**src/rtl/mem_port_arbiter_pkg.sv**
```systemverilog
// Shared types for the memory data-port arbiter: FSM encoding, wait-counter width
// and the captured debug request.
package mem_arb_pkg;

    localparam int ARB_WAIT_W = 4;

    typedef enum logic [1:0] {
        IDLE     = 2'd0,
        DBG_ACC  = 2'd1,
        DBG_RESP = 2'd2,
        DBG_GAP  = 2'd3
    } arb_state_e;

    typedef struct packed {
        logic       we;
        logic [7:0] addr;
        logic [7:0] wdata;
    } dbg_req_t;

endpackage

```
**src/rtl/mem_port_arbiter_if.sv**
```systemverilog
// Signal bundle between CPU datapath, debug requester, data memory and the arbiter.
// slave = arbiter side, master = everything around it.
interface mem_port_arbiter_if;

    logic       cpu_rd;
    logic       cpu_wr;
    logic [7:0] cpu_addr;
    logic [7:0] cpu_wdata;
    logic       cpu_stall;

    logic       dbg_req;
    logic       dbg_we;
    logic [7:0] dbg_addr;
    logic [7:0] dbg_wdata;
    logic       dbg_gnt;
    logic       dbg_rvalid;
    logic [7:0] dbg_rdata;

    logic       mem_rd;
    logic       mem_wren;
    logic [7:0] mem_addr;
    logic [7:0] mem_data;
    logic [7:0] mem_q;

    modport slave (
        input  cpu_rd, cpu_wr, cpu_addr, cpu_wdata,
        input  dbg_req, dbg_we, dbg_addr, dbg_wdata,
        input  mem_q,
        output cpu_stall, dbg_gnt, dbg_rvalid, dbg_rdata,
        output mem_rd, mem_wren, mem_addr, mem_data
    );

    modport master (
        output cpu_rd, cpu_wr, cpu_addr, cpu_wdata,
        output dbg_req, dbg_we, dbg_addr, dbg_wdata,
        output mem_q,
        input  cpu_stall, dbg_gnt, dbg_rvalid, dbg_rdata,
        input  mem_rd, mem_wren, mem_addr, mem_data
    );

endinterface

```
**src/rtl/mem_port_arbiter_wait_counter.sv**
```systemverilog
// Saturating up-counter with synchronous clear; tracks how long a debug request
// has been denied. Used only when MEM_ARB_FAIRNESS_EN is defined.
module arb_wait_counter
    import mem_arb_pkg::*;
#(
    parameter int W = ARB_WAIT_W
) (
    input  logic         clock,
    input  logic         reset,
    input  logic         clr,
    input  logic         inc,
    output logic [W-1:0] count
);

    always_ff @(posedge clock or posedge reset) begin
        if (reset)
            count <= '0;
        else if (clr)
            count <= '0;
        else if (inc && (count != {W{1'b1}}))
            count <= count + 1'b1;
    end

endmodule

```
**src/rtl/mem_port_arbiter.sv**
```systemverilog
// Shares the data port of the dual-port memory between the multicycle CPU and a
// debug/loader requester, stalling the CPU during debug accesses. Option: MEM_ARB_FAIRNESS_EN.
module mem_port_arbiter
    import mem_arb_pkg::*;
#(
    parameter int STARVE_LIMIT = 8
) (
    input logic               clock,
    input logic               reset,
    mem_port_arbiter_if.slave bus
);

    localparam logic [ARB_WAIT_W-1:0] STARVE_THR = ARB_WAIT_W'(STARVE_LIMIT);

    arb_state_e            state, state_nx;
    dbg_req_t              lat;
    logic [7:0]            rdata_hold;
    logic [ARB_WAIT_W-1:0] wait_cnt;
    logic                  in_idle, starve, grant;

    assign in_idle = (state == IDLE);
    assign starve  = (wait_cnt >= STARVE_THR);
    // cpu_rd always blocks: the MDR loads mem_q in the following cycle.
    assign grant   = in_idle & bus.dbg_req & ~bus.cpu_rd & (~bus.cpu_wr | starve);

`ifdef MEM_ARB_FAIRNESS_EN
    logic wait_clr, wait_inc;

    assign wait_clr = ~bus.dbg_req | grant;
    assign wait_inc = in_idle & bus.dbg_req & ~grant;

    arb_wait_counter #(.W(ARB_WAIT_W)) u_wait_cnt (
        .clock (clock),
        .reset (reset),
        .clr   (wait_clr),
        .inc   (wait_inc),
        .count (wait_cnt)
    );
`else
    // Without fairness the count never moves, so starve folds to 0.
    assign wait_cnt = '0;
`endif

    always_ff @(posedge clock or posedge reset) begin
        if (reset) state <= IDLE;
        else       state <= state_nx;
    end

    always_comb begin
        state_nx = state;
        case (state)
            IDLE:     if (grant) state_nx = DBG_ACC;
            DBG_ACC:  state_nx = lat.we ? DBG_GAP : DBG_RESP;
            DBG_RESP: state_nx = DBG_GAP;
            DBG_GAP:  state_nx = IDLE;
            default:  state_nx = IDLE;
        endcase
    end

    always_ff @(posedge clock or posedge reset) begin
        if (reset)
            lat <= '0;
        else if (grant)
            lat <= '{we: bus.dbg_we, addr: bus.dbg_addr, wdata: bus.dbg_wdata};
    end

    always_ff @(posedge clock or posedge reset) begin
        if (reset)
            rdata_hold <= '0;
        else if (state == DBG_RESP)
            rdata_hold <= bus.mem_q;
    end

    always_comb begin
        bus.mem_rd     = bus.cpu_rd;
        bus.mem_wren   = bus.cpu_wr;
        bus.mem_addr   = bus.cpu_addr;
        bus.mem_data   = bus.cpu_wdata;
        bus.cpu_stall  = 1'b0;
        bus.dbg_gnt    = 1'b0;
        bus.dbg_rvalid = 1'b0;
        bus.dbg_rdata  = rdata_hold;
        case (state)
            DBG_ACC: begin
                bus.cpu_stall = 1'b1;
                bus.dbg_gnt   = 1'b1;
                bus.mem_addr  = lat.addr;
                bus.mem_wren  = lat.we;
                bus.mem_rd    = ~lat.we;
                bus.mem_data  = lat.wdata;
            end
            DBG_RESP: begin
                // mem_q now reflects the address presented in DBG_ACC.
                bus.cpu_stall  = 1'b1;
                bus.dbg_rvalid = 1'b1;
                bus.dbg_rdata  = bus.mem_q;
                bus.mem_rd     = 1'b0;
                bus.mem_wren   = 1'b0;
                bus.mem_addr   = lat.addr;
                bus.mem_data   = lat.wdata;
            end
            default: ;
        endcase
    end

endmodule

```
**src/flat_wrapper.sv**
```systemverilog
// flat-port wrapper written by rule: the top's interface ports become plain ports
module mem_port_arbiter_flat import mem_arb_pkg::*;
#(
    parameter int STARVE_LIMIT = 8
)
  (clock, reset, bus_cpu_rd, bus_cpu_wr, bus_cpu_addr, bus_cpu_wdata, bus_dbg_req, bus_dbg_we, bus_dbg_addr, bus_dbg_wdata, bus_mem_q, bus_cpu_stall, bus_dbg_gnt, bus_dbg_rvalid, bus_dbg_rdata, bus_mem_rd, bus_mem_wren, bus_mem_addr, bus_mem_data);
  mem_port_arbiter_if bus_i ();
  input logic clock;
  input logic reset;
  input wire logic [$bits(bus_i.cpu_rd)-1:0] bus_cpu_rd;
  input wire logic [$bits(bus_i.cpu_wr)-1:0] bus_cpu_wr;
  input wire logic [$bits(bus_i.cpu_addr)-1:0] bus_cpu_addr;
  input wire logic [$bits(bus_i.cpu_wdata)-1:0] bus_cpu_wdata;
  input wire logic [$bits(bus_i.dbg_req)-1:0] bus_dbg_req;
  input wire logic [$bits(bus_i.dbg_we)-1:0] bus_dbg_we;
  input wire logic [$bits(bus_i.dbg_addr)-1:0] bus_dbg_addr;
  input wire logic [$bits(bus_i.dbg_wdata)-1:0] bus_dbg_wdata;
  input wire logic [$bits(bus_i.mem_q)-1:0] bus_mem_q;
  output wire logic [$bits(bus_i.cpu_stall)-1:0] bus_cpu_stall;
  output wire logic [$bits(bus_i.dbg_gnt)-1:0] bus_dbg_gnt;
  output wire logic [$bits(bus_i.dbg_rvalid)-1:0] bus_dbg_rvalid;
  output wire logic [$bits(bus_i.dbg_rdata)-1:0] bus_dbg_rdata;
  output wire logic [$bits(bus_i.mem_rd)-1:0] bus_mem_rd;
  output wire logic [$bits(bus_i.mem_wren)-1:0] bus_mem_wren;
  output wire logic [$bits(bus_i.mem_addr)-1:0] bus_mem_addr;
  output wire logic [$bits(bus_i.mem_data)-1:0] bus_mem_data;
  assign bus_i.cpu_rd = bus_cpu_rd;
  assign bus_i.cpu_wr = bus_cpu_wr;
  assign bus_i.cpu_addr = bus_cpu_addr;
  assign bus_i.cpu_wdata = bus_cpu_wdata;
  assign bus_i.dbg_req = bus_dbg_req;
  assign bus_i.dbg_we = bus_dbg_we;
  assign bus_i.dbg_addr = bus_dbg_addr;
  assign bus_i.dbg_wdata = bus_dbg_wdata;
  assign bus_i.mem_q = bus_mem_q;
  assign bus_cpu_stall = bus_i.cpu_stall;
  assign bus_dbg_gnt = bus_i.dbg_gnt;
  assign bus_dbg_rvalid = bus_i.dbg_rvalid;
  assign bus_dbg_rdata = bus_i.dbg_rdata;
  assign bus_mem_rd = bus_i.mem_rd;
  assign bus_mem_wren = bus_i.mem_wren;
  assign bus_mem_addr = bus_i.mem_addr;
  assign bus_mem_data = bus_i.mem_data;
  mem_port_arbiter #(.STARVE_LIMIT(STARVE_LIMIT)) u_core (.clock(clock), .reset(reset), .bus(bus_i));
endmodule
```
**config.mk**
```make
export PLATFORM = asap7
export DESIGN_NAME = mem_port_arbiter_flat
export DESIGN_NICKNAME = d
export VERILOG_FILES = /design/src/rtl/mem_port_arbiter_pkg.sv /design/src/rtl/mem_port_arbiter_if.sv /design/src/rtl/mem_port_arbiter_wait_counter.sv /design/src/rtl/mem_port_arbiter.sv /design/src/flat_wrapper.sv
export SDC_FILE = /design/constraint.sdc
export NUM_CORES = 1
export LEC_CHECK = 0
export BUFFER_PORTS_ARGS = -buffer_cell BUFx2_ASAP7_75t_R
export CAP_MARGIN = 25
export CORE_UTILIZATION = 40
export CORNER = BC
export DETAILED_ROUTE_END_ITERATION = 8
export GPL_TIMING_DRIVEN = 1
export PLACE_DENSITY = 0.73
export SLEW_MARGIN = 10
export SYNTH_ARGS = -nofsm -noshare
export SYNTH_HDL_FRONTEND = slang
export SYNTH_HIERARCHICAL = 1
export SYNTH_MINIMUM_KEEP_SIZE = 0
export SYNTH_SLANG_ARGS = --single-unit
```
**constraint.sdc**
```tcl
# times in ps, capacitances in fF
create_clock -name clock -period 400 [get_ports clock]
set_input_delay 0 -clock clock [delete_from_list [all_inputs] [get_ports clock]]
set_output_delay 0 -clock clock [all_outputs]
set_load 2 [all_outputs]
```
== Word level (Yosys, flattened, before mapping) ==
Cells that the tools add are included.
Storage, ports and cells
  bits in registers: 27
  output and inout bits: 29
  logic and storage cells: 28
  bits of input ports: 46
Operators by class
  reduce and logical (&&, ||, !) cells: 2
  mux-type cells: 11
  bitwise gates (word level): 6
  eq/ne operators: 4
Operators with widths (count)
  8-bit 2-to-1 mux: 3
  2-bit one-hot mux with 4 select lines: 1
  2-bit == test, second input constant: 2
  1-bit 2-to-1 mux: 4
  1-bit one-hot mux with 2 select lines: 2
  1-bit AND: 3
  1-bit NOT: 3
  2-bit by 1-bit == test with 1-bit output, second input constant: 1
  2-bit logical NOT: 1
  2-bit 2-to-1 mux: 1
  2-bit inequality test, second input constant: 1
  2-bit OR reduction: 1

== Depth between registers and ports, before layout ==
Gate-level depths: netlist of the first run.
  depth after elaboration: 6
  gate-level depth with buffers: 6
  mapped depth without buffers: 3

== Least setup slack after synthesis of the first run ==
OpenSTA, ideal clock, no wires.
  kind: register to register
  start point: register u_core.state[1]
  end point: register u_core/lat[10] (netlist name)
  path buffers: 3
  stages on the path, launching flop included: 7
  required time: 384.9 ps
  slack: 251.9 ps
  clock period less this slack: 148.1 ps
  data arrival time: 133.0 ps
  cells stage by stage: DFFASRHQNx1 BUFx6f NAND2x2 OR4x1 BUFx6f BUFx12f AOI21x1
On the way
  word-level cells in the longest chain between the ends: 4
RTL lines
  start: declaration: RTL line mem_port_arbiter.sv:15  | arb_state_e state, state_nx;
  start signal: assignment: RTL line mem_port_arbiter.sv:46  | else state <= state_nx;
  2-bit logical NOT: RTL line mem_port_arbiter.sv:21  | assign in_idle = (state == IDLE);
  1-bit AND (3 in a row): RTL line mem_port_arbiter.sv:24  | assign grant = in_idle & bus.dbg_req & ~bus.cpu_rd & (~bus.cpu_wr | starve);
  end signal: assignment: RTL line mem_port_arbiter.sv:64  | lat <= '{we: bus.dbg_we, addr: bus.dbg_addr, wdata: bus.dbg_wdata};
  end: declaration: RTL line mem_port_arbiter.sv:16  | dbg_req_t lat;
Every way passes these cells.
A chain may end at the register's enable or synchronous reset.

== Worst setup path in the final report of the first run ==
  start point: register u_core.state[0]
  end point: output port bus_mem_data[3]
On the way
  word-level cells in the longest chain between the ends: 3
  elaborated cells between the ends (all ways): 4
  those cells by class: 2 x eq/ne; 1 x mux; 1 x reduce/logical
RTL lines
  2-bit by 1-bit == test with 1-bit output / 2-bit == test (equally long branches): RTL line mem_port_arbiter.sv:83  | case (state)
  2-bit OR reduction (no line) *
  8-bit 2-to-1 mux *: RTL line mem_port_arbiter.sv:83
  end: declaration: RTL line flat_wrapper.sv:26  | output wire logic [$bits(bus_i.mem_data)-1:0] bus_mem_data;
Mark *: on every way between the ends. The rest lies on a longest branch, timed or not.

==> results of run 1 <==
-- layout make-up --
type / count / area share, %
sequential: 27 / 30.3
inverter: 30 / 3.88
tap: 54 / 4.66
clock buffer: 4 / 1.34
tie: 27 / 3.49
timing repair buffer: 123 / 26.5
multi-input combinational: 99 / 29.9
-- cells in the mapped netlist --
| cell | count | area, um^2 |
|---|---|---|
| BUFx3 | 3 | 0.262 |
| NOR2x1 | 2 | 0.175 |
| BUFx6f | 3 | 0.437 |
| INVx1 | 30 | 1.31 |
| OA21x2 | 17 | 1.74 |
| BUFx4f | 1 | 0.117 |
| OA31x2 | 1 | 0.219 |
| AND2x2 | 3 | 0.262 |
| BUFx2 | 5 | 0.365 |
| DFFASRHQNx1 | 27 | 10.2 |
| NAND2x2 | 1 | 0.146 |
| NAND2x1 | 17 | 1.49 |
| AO22x1 | 1 | 0.131 |
| AND4x1 | 17 | 1.74 |
| AND2x4 | 1 | 0.146 |
| AND3x1 | 8 | 0.700 |
| XOR2x2 | 2 | 0.321 |
| BUFx12f | 1 | 0.262 |
| OR4x1 | 1 | 0.102 |
| AO21x1 | 11 | 0.962 |
| TIEHIx1 | 1 | 0.0437 |
| AOI21x1 | 17 | 1.98 |
-- per-layer routing --
layer,wire length [um],global-route usage (%)
M7,0,0
M6,0,0
M5,25,2.48
M4,64,3.60
M3,231,14.5
M2,180,13.2
-- tightest hold or removal path: stages --
cell     delay [ps]
BUFx2            11
BUFx2            12
INVx1             4
AND4x1           19
AOI21x1           6
-- stage by stage --
stage,instances,area (um^2)
after floorplan,196,24.3
after global placement,311,29.8
after detailed placement,311,29.8
after CTS,362,33.7
after global routing,364,33.8
final,364,33.8
-- power by group through the flow --
stage	Clock (W)	Combinational [W]	Sequential (W)
after floorplan	0	0.000348	0.000209
after global placement	0	0.000424	0.000228
after detailed placement	0	0.000428	0.000229
after CTS	0.0000586	0.000439	0.000225
after global routing	0.0000614	0.000455	0.000228
final	0.0000581	0.000436	0.000224
-- worst paths after layout --
kind	from	endpoint	slack, ps
setup / recovery	u_core/state[0]	bus_mem_data[3]	136
hold / removal	bus_dbg_addr[5]	u_core/lat[13]	2
setup reg to reg	u_core/state[0]	u_core/lat[8]	184
hold reg to reg	u_core/lat[13]	u_core/lat[13]	41
max in group asynchronous	reset	u_core/lat[1]	362
min in group asynchronous	reset	u_core/lat[11]	8
-- state kept, by name (all words and copies together) (netlist names) --
signal and cells:
u_core/lat 17, u_core/rdata_hold 8, u_core/state 2
-- kinds of logic after synthesis --
group,after synthesis,share of synthesized area [%]
AO/OA/AOI/OAI,47,21.7
XOR/XNOR,2,1.39
buffers and inverters,43,11.9
flip-flops,27,44.2
other,1,0.189
AND/OR/NAND/NOR,50,20.5
==> results.md, run 1 <==
- Run status: finished, final reports clean
- Initial drt markers: 28
- Num Clock Sinks: 27
- Switching share of power: 41.0%
- Hold Crit Class: input port to register
- Vias in the first global route: between 1500 and 2000
- Crit-path max FO: 33
- Unrepaired setup endpoints after global routing: no
- CP Launch Type: register
- Hold violation count in the final report: 0
- Worst EP required: around 400 ps
- Pwr dens: around 21000 nW/um^2
- First-pass GRT wire length: ~820 um
- Mapped Area: 23.1 um^2
- Mapped Avg Cell Area: between 0.1 and 0.15 um^2
- Flop pwr share: between 30% and 40%
- Layout area overhead: 46.2%
- Gr usage total: ~6.9%
- Yosys cell types: 22
- Crit path time final: 264 ps
- Crit-path max cell delay: between 80 and 90 ps
- CTS Buffer Depth: 2
- Number of gates resized after CTS: 0
- Filler cell count: 328
- Crit share post-route: approximately 66%
- Final setup viols: 0
- Sequential cell area: around 10 um^2
- Hold Path Depth: 5
- Post-CTS Hold Buffers: 47
- Tightest Pin Transition: approximately 160 ps
- Pint: between 0.0004 and 0.0005 W
- Peak supply drop: roughly 0.0056 V
- Crit. End Element: output port
- Initial Util: a little over two fifths
- Critical path depth: 4
- DR vias/cell: about 5.4
- Reg2Reg Depth: 3
- DRC viols: 0
- Cell Chain, Critical Path: XOR2x2, NAND2x1, OA21x2, BUFx2
- Tot Pwr: between 0.0007 and 0.0008 W
- Die height: a little under 10 um
- Yosys reg bits: 27
- Commonest non-fill, non-tap cell in the layout: BUFx2
- Die area: between 90 and 100 um^2
- CTS H-tree depth: 1
- Clock skew: between 4 and 5 ps
- Min Hold Slack: roughly 1.5 ps
- Clk Tree Root Cell: BUFx2
- Drt pass-1 iters: 2
- Combinational share of power: roughly three fifths
- Buffers and inverters on the worst path: 1
- Total gr overflow: 0
- Nets@finish: 357
- Area of the multi-input gates: 10.1 um^2
- DP HPWL: 369 um
- Relative slew margins: approximately half
- Commonest non-fill, non-tap cells in the layout: BUFx2 (126), INVx1 (30), DFFASRHQNx1 (27), TIEHIx1 (27)
- Area of the core: around 55 um^2
- Clk Latency, worst-skew pair: 38 ps
- Setup TNS: 0 ps
- Largest net degree at the start of global routing: 34
- CTS Buf Count: 3
- Chip width: between 9 and 10 um
- Final wirelength: approximately 500 um
- Io pins: 75
- Wirelength per Cell: roughly 1.4 um
- Final GP Congestion: a little over 0.5
- Mapped Cells: between 150 and 200
- Diodes inserted: 0
- Via count: 1977
- Worst slack, placed: between 150 and 200 ps
- Clock share of power: just over 8%
- Seq/Total Area, Yosys: between 40% and 50%
- Setup bufs post-CTS: 0
- Worst path arrival time: 264 ps
- Post-DRT Antenna Nets: 0
- Synth Warn #: 33
- Cell Rows: 27
- CTS clk-pin slew, worst paths: 35 ps
- Port bufs: 74
- Worst setup margin: roughly 140 ps
- Fmax: 3.79 GHz
- Crit Path Category: register to output port
- Total of max-cap violations: 0
- CTS tree: done
- Final core utilization: 61.4%
- Slowest-stage cell, CP: DFFASRHQNx1
- Static Leak: 16.5 nW
- Final Slew Violations: 0
- Share of layout cells above drive strength 1: between 40% and 50%
- P_sw: about 0.00029 W
- Top delay family on crit path: flip-flops
(Power assumes the default switching activity.)
==> run 2: changes to the inputs <==
Settings changed: PLACE_DENSITY 0.73 to 0.75.
Clock period 400 ps to 220 ps, I/O delays scaled along.
==> results.md, run 2 (synthesis gave the netlist of run 1 again) <==
- Worst EP required: roughly 220 ps
- CTS Buf Count: 3
- Nets@finish: around 370
- Placed cells: ~320
- Number of flip-flops in the largest register: 17
- Area of the multi-input gates: approximately 10 um^2
- Layout area overhead: 50.0%
- Tightest Pin Transition: between 150 and 200 ps
- Diodes inserted: 0
- Min Hold Slack: -0.317 ps
- CTS tree: done
- Reg with most FFs: u_core/lat
- Slowest-stage cell, CP: DFFASRHQNx1
- Worst path arrival time: 206 ps
- Static Leak: 17.4 nW
- Pwr dens: roughly 40000 nW/um^2
- Initial Util: a little over two fifths
- Crit-path max cell delay: 59 ps
- Final wirelength: about 540 um
- CTS Buffer Depth: 2
- M4 routed WL: slightly above 70 um
- Die area: just over 90 um^2
- Initial drt markers: 43
- Chip width: 9.61 um
- Failing checks: hold timing
- Gr usage total: under 10%
- Total gr overflow: 0
- Io pins: 75
- Cell Chain, Critical Path: XOR2x2, BUFx6f, NAND2x1, OA21x2, BUFx2
- Die height: 9.61 um
- DR vias/cell: around 5.4
- Cell Rows: 27
- Clock skew: 3.19 ps
- Vias in the first global route: about 2000
- Worst slack, placed: around 36 ps
- WL M2: 179 um
- Port bufs: 74
- Commonest non-fill, non-tap cells in the layout: BUFx2 (129), INVx1 (29), DFFASRHQNx1 (27), TIEHIx1 (27)
- Num Clock Sinks: 27
- Clk Tree Root Cell: BUFx2
- Non-Filler Instances: 374
- Largest registers: u_core/lat (17), u_core/rdata_hold (8), u_core/state (2)
- CTS H-tree depth: 1
- Post-DRT Antenna Nets: 0
- Drt pass-1 iters: 3
- Fmax: slightly below 5 GHz
- Clk Latency, worst-skew pair: between 30 and 40 ps
- First-pass GRT wire length: 828 um
- Unrepaired setup endpoints after global routing: no
- Largest net degree at the start of global routing: 28
- Final GP Congestion: approximately 0.53
- Crit-path max FO: 13
- DP HPWL: between 300 and 400 um
- Run status: finished with violations
- Crit Path Category: register to output port
- Via count: 2008
- Final Slew Violations: 0
- WL M3: roughly 260 um
- CP Launch Type: register
- Filler cell count: around 310
- Commonest non-fill, non-tap cell in the layout: BUFx2
- Crit share post-route: between 90% and 100%
- CTS clk-pin slew, worst paths: around 32 ps
- Final Instance Area: ~35 um^2
- Hold Crit Class: input port to asynchronous set/reset pin
- Share of layout cells above drive strength 1: a little over 50%
- DRC viols: 0
- Sequential cell area: around 10 um^2
- Final setup viols: 0
- Worst setup margin: 14.5 ps
- Area of the core: roughly 55 um^2
- Total of max-cap violations: 0
- Wirelength per Cell: ~1.5 um
- Crit. End Element: output port
- Setup TNS: 0 ps
- DP Area: 30.3 um^2
- Relative slew margins: 47.8%
- Tot Pwr: between 0.001 and 0.0015 W
- Crit path time final: 206 ps
- Hold violation count in the final report: 3
- Peak supply drop: just under 0.008 V
## run 2: cell types whose count changed in the layout (fill, tap and decap cells not counted), sizes merged
cell  before  now
BUF      127  137
## run 2: where the power goes
part / leakage [nW] / internal [W] / total (W) / switching [W]
logic: 14.0 / 0.000460 / 0.000895 / 0.000435
registers: 3.27 / 0.000317 / 0.000387 / 0.0000695
clock network: 0.174 / 0.0000245 / 0.0000792 / 0.0000547
total: 17.4 / 0.000802 / 0.00136 / 0.000559
## run 2: critical path, delay by kind of cell, from the launching register on
| kind | cells | cell delay, ps |
|---|---|---|
| DFF | 1 | 59 |
| xor gates and xnor gates | 1 | 47 |
| buffers and inverters | 2 | 39 |
| AOI/OAI and AO/OA | 1 | 13 |
| and+or+nand+nor | 1 | 7 |
## run 2: metal layers
layer,vias to the layer above,track usage (%),share of wire [%]
M1,831,-,-
M2,1025,12.5,33
M3,117,15.3,48
M4,35,4.01,13
M5,0,3.38,5.9
M6,0,0,0
M7,-,0,0
## run 2: metrics by stage
step / hold slack (ps) / util [%]
2_1_floorplan: 15.3 / -
3_3_place_gp: 25.6 / 55.0
3_5_place_dp: 25.9 / 55.0
4_1_cts: 0.303 / 62.4
5_1_grt: 0.359 / 63.0
6_report: -0.317 / 63.0
## run 2: final cells by class
class / count / share of cell area, %
clock buffer: 4 / 0.840
inverter: 30 / 3.82
multi-input combinational: 99 / 29.1
sequential: 27 / 29.5
tap: 54 / 4.54
tie: 27 / 3.40
timing repair buffer: 133 / 28.8
## run 2: path summary, 6_finish.rpt
check	startpoint	to	slack, ps	cells past startpoint
setup reg to reg	u_core/state[1]	u_core/lat[10]	35	5
min in group clock	bus_dbg_addr[5]	u_core/lat[13]	0.2	5
hold reg to reg	u_core/lat[0]	u_core/lat[0]	41	1
setup / recovery	u_core/state[1]	bus_mem_addr[5]	14	5
max in group asynchronous	reset	u_core/lat[13]	194	2
hold / removal	reset	u_core/rdata_hold[2]	-0.3	2
## run 2: what timing repair did
action,in CTS,in global routing
setup endpoints to repair,10,10
endpoints found under the hold margin,25,2
gates resized for setup,1,0
pin swaps,0,0
hold buffers,49,2
setup buffers,2,2
==> run 3: changes to the inputs <==
Settings changed: CORE_UTILIZATION 40 to 53, GPL_ROUTABILITY_DRIVEN from default to 0, PLACE_DENSITY 0.75 to 0.9.
Clock period 220 ps to 260 ps, I/O delays scaled along.
==> results.md, run 3 (synthesis gave the netlist of run 1 again) <==
- Area of the multi-input gates: around 10 um^2
- CTS Buffer Depth: 2
- Clk Tree Root Cell: BUFx2
- DRC viols: 0
- WL M3: about 270 um
- Tightest Pin Transition: roughly 160 ps
- Total gr overflow: 0
- Static Leak: 16.1 nW
- Area of the core: 42.3 um^2
- Largest net degree at the start of global routing: 34
- DP HPWL: about 370 um
- Hold Crit Start: bus_dbg_we
- Worst path arrival time: approximately 240 ps
- Final wirelength: between 500 and 600 um
- Chip width: approximately 8.6 um
- Top delay family on crit path: flip-flops
- Crit path time final: 239 ps
- Via count: about 2100
- Initial Util: 54.6%
- WHS Endpoint: u_core/lat[16]
- Hold Path Depth: 5
- Min Hold Slack: -0.378 ps
- Commonest non-fill, non-tap cell in the layout: BUFx2
- Filler cell count: approximately 170
- Clk Latency, worst-skew pair: approximately 37 ps
- M4 routed WL: roughly 60 um
- Post-DRT Antenna Nets: 0
- Number of gates resized after CTS: 0
- Fmax: 4.18 GHz
- Slack of the worst reg-to-reg path: 64 ps
- Launch point of the worst reg-to-reg path: u_core/state[1]
- Tot Pwr: between 0.001 and 0.0015 W
- Crit. End Element: output port
- Die area: ~74 um^2
- CTS tree: done
- Unrepaired setup endpoints after global routing: no
- Relative slew margins: approximately half
- Peak supply drop: ~0.011 V
- First-pass GRT wire length: approximately 900 um
- Layout area overhead: 42.6%
- Buffers and inverters on the worst path: 2
- Crit-path max FO: 12
- WL M2: approximately 180 um
- Flop pwr share: 30.6%
- Crit-path max cell delay: between 70 and 80 ps
- Hold violation count in the final report: 3
- Share of layout cells above drive strength 1: between 40% and 50%
- P_sw: approximately 0.00046 W
- Initial drt markers: 46
- Drt pass-1 iters: 3
- Hold Crit Class: input port to register
- Failing checks: hold timing
- Diodes inserted: 0
- Reg with most FFs: u_core/lat
- Port bufs: 74
- Switching share of power: between 40% and 50%
- Cell Chain, Critical Path: INVx1, NAND2x1, AO21x1, BUFx2
- Pint: between 0.0006 and 0.0007 W
- Crit share post-route: 92.0%
- CTS Buf Count: 3
- CP Launch Type: register
- Sequential cell area: 10.2 um^2
- Reg2Reg Depth: 3
- Clock share of power: 6.1%
- DP Area: between 20 and 30 um^2
- Num Clock Sinks: 27
- Worst EP required: around 260 ps
- Final setup viols: 0
- Setup TNS: 0 ps
- Pwr dens: between 30000 and 40000 nW/um^2
- Cell Rows: 24
- Clock skew: about 3.6 ps
- Final core utilization: between 70 and 80%
- Total of max-cap violations: 0
- Run status: finished with violations
- Crit Path Category: register to output port
- Gr usage total: under 10%
- Number of flip-flops in the largest register: 17
- FF-to-FF End: u_core/rdata_hold[0]
- DR vias/cell: between 5 and 6
- Commonest non-fill, non-tap cells in the layout: BUFx2 (119), INVx1 (30), DFFASRHQNx1 (27), TIEHIx1 (27)
- Vias in the first global route: about 2000
- Combinational share of power: 63.3%
- CTS clk-pin slew, worst paths: about 34 ps
- Die height: 8.61 um
- CTS H-tree depth: 1
- Nets@finish: 350
- Largest registers: u_core/lat (17), u_core/rdata_hold (8), u_core/state (2)
- Final Slew Violations: 0
- Io pins: 75
- Wirelength per Cell: about 1.6 um
- Slowest-stage cell, CP: DFFASRHQNx1
- Final Instance Area: between 30 and 40 um^2
-- run 3: changes by cell type in the layout (fill, tap and decap cells not counted) --
cell | before | now
INVx2 | 1 | 0
BUFx2 | 129 | 119
BUFx6f | 3 | 0
INVx1 | 29 | 30
BUFx3 | 5 | 1
-- run 3: worst reg2reg max path, delay by kind of cell, from the launching register on --
family	cells	stage delay, ps
flip-flops	1	71
AND/OR/NAND/NOR	1	46
buffers and inverters	1	43
AO/OA/AOI/OAI	1	24
-- run 3: how the worst max path moves through the flow --
stage | to | slack, ps | startpoint | cells past startpoint
floorplan | u_core/lat[10] | 112 | u_core/state[1] | 6
global placement | u_core/lat[4] | 74 | u_core/state[1] | 3
detailed placement | u_core/lat[13] | 70 | u_core/state[1] | 3
CTS | bus_mem_data[5] | 29 | u_core/state[1] | 3
global route | bus_mem_addr[0] | 16 | u_core/state[1] | 4
finish | bus_dbg_rdata[7] | 21 | u_core/state[1] | 4
-- run 3: timing repair --
item	CTS	global route
endpoints found under the setup margin	0	0
hold buffers	35	6
setup buffers	0	0
hold endpoints to repair	28	6
-- run 3: area by class of cell --
| cell class | count | area share [%] |
|---|---|---|
| clock buffer | 4 | 0.884 |
| inverter | 30 | 3.98 |
| multi-input combinational | 99 | 30.6 |
| sequential | 27 | 31.0 |
| tap | 48 | 4.24 |
| tie | 27 | 3.58 |
| timing repair buffer | 116 | 25.7 |
-- run 3: power groups by stage --
stage | Combinational [W] | Sequential, W | Clock [W]
global placement | 0.000666 | 0.000337 | 0
floorplan | 0.000535 | 0.000322 | 0
finish | 0.000693 | 0.000335 | 0.0000673
detailed placement | 0.000674 | 0.000340 | 0
global route | 0.000724 | 0.000339 | 0.0000703
CTS | 0.000686 | 0.000334 | 0.0000664
-- run 3: metal layers --
layer / track usage (%) / vias up / share of wire [%]
M7: 0 / - / 0
M6: 0 / 0 / 0
M5: 5.00 / 0 / 8.4
M4: 2.52 / 52 / 11
M3: 19.8 / 182 / 49
M2: 18.6 / 1038 / 32
M1: - / 797 / -
-- run 3: through the flow --
step / cells / setup WS (ps)
2_1_floorplan: 196 / 112
5_1_grt: 351 / 16.5
3_3_place_gp: 306 / 74.2
4_1_cts: 345 / 28.7
3_5_place_dp: 306 / 70.5
6_report: 351 / 20.9
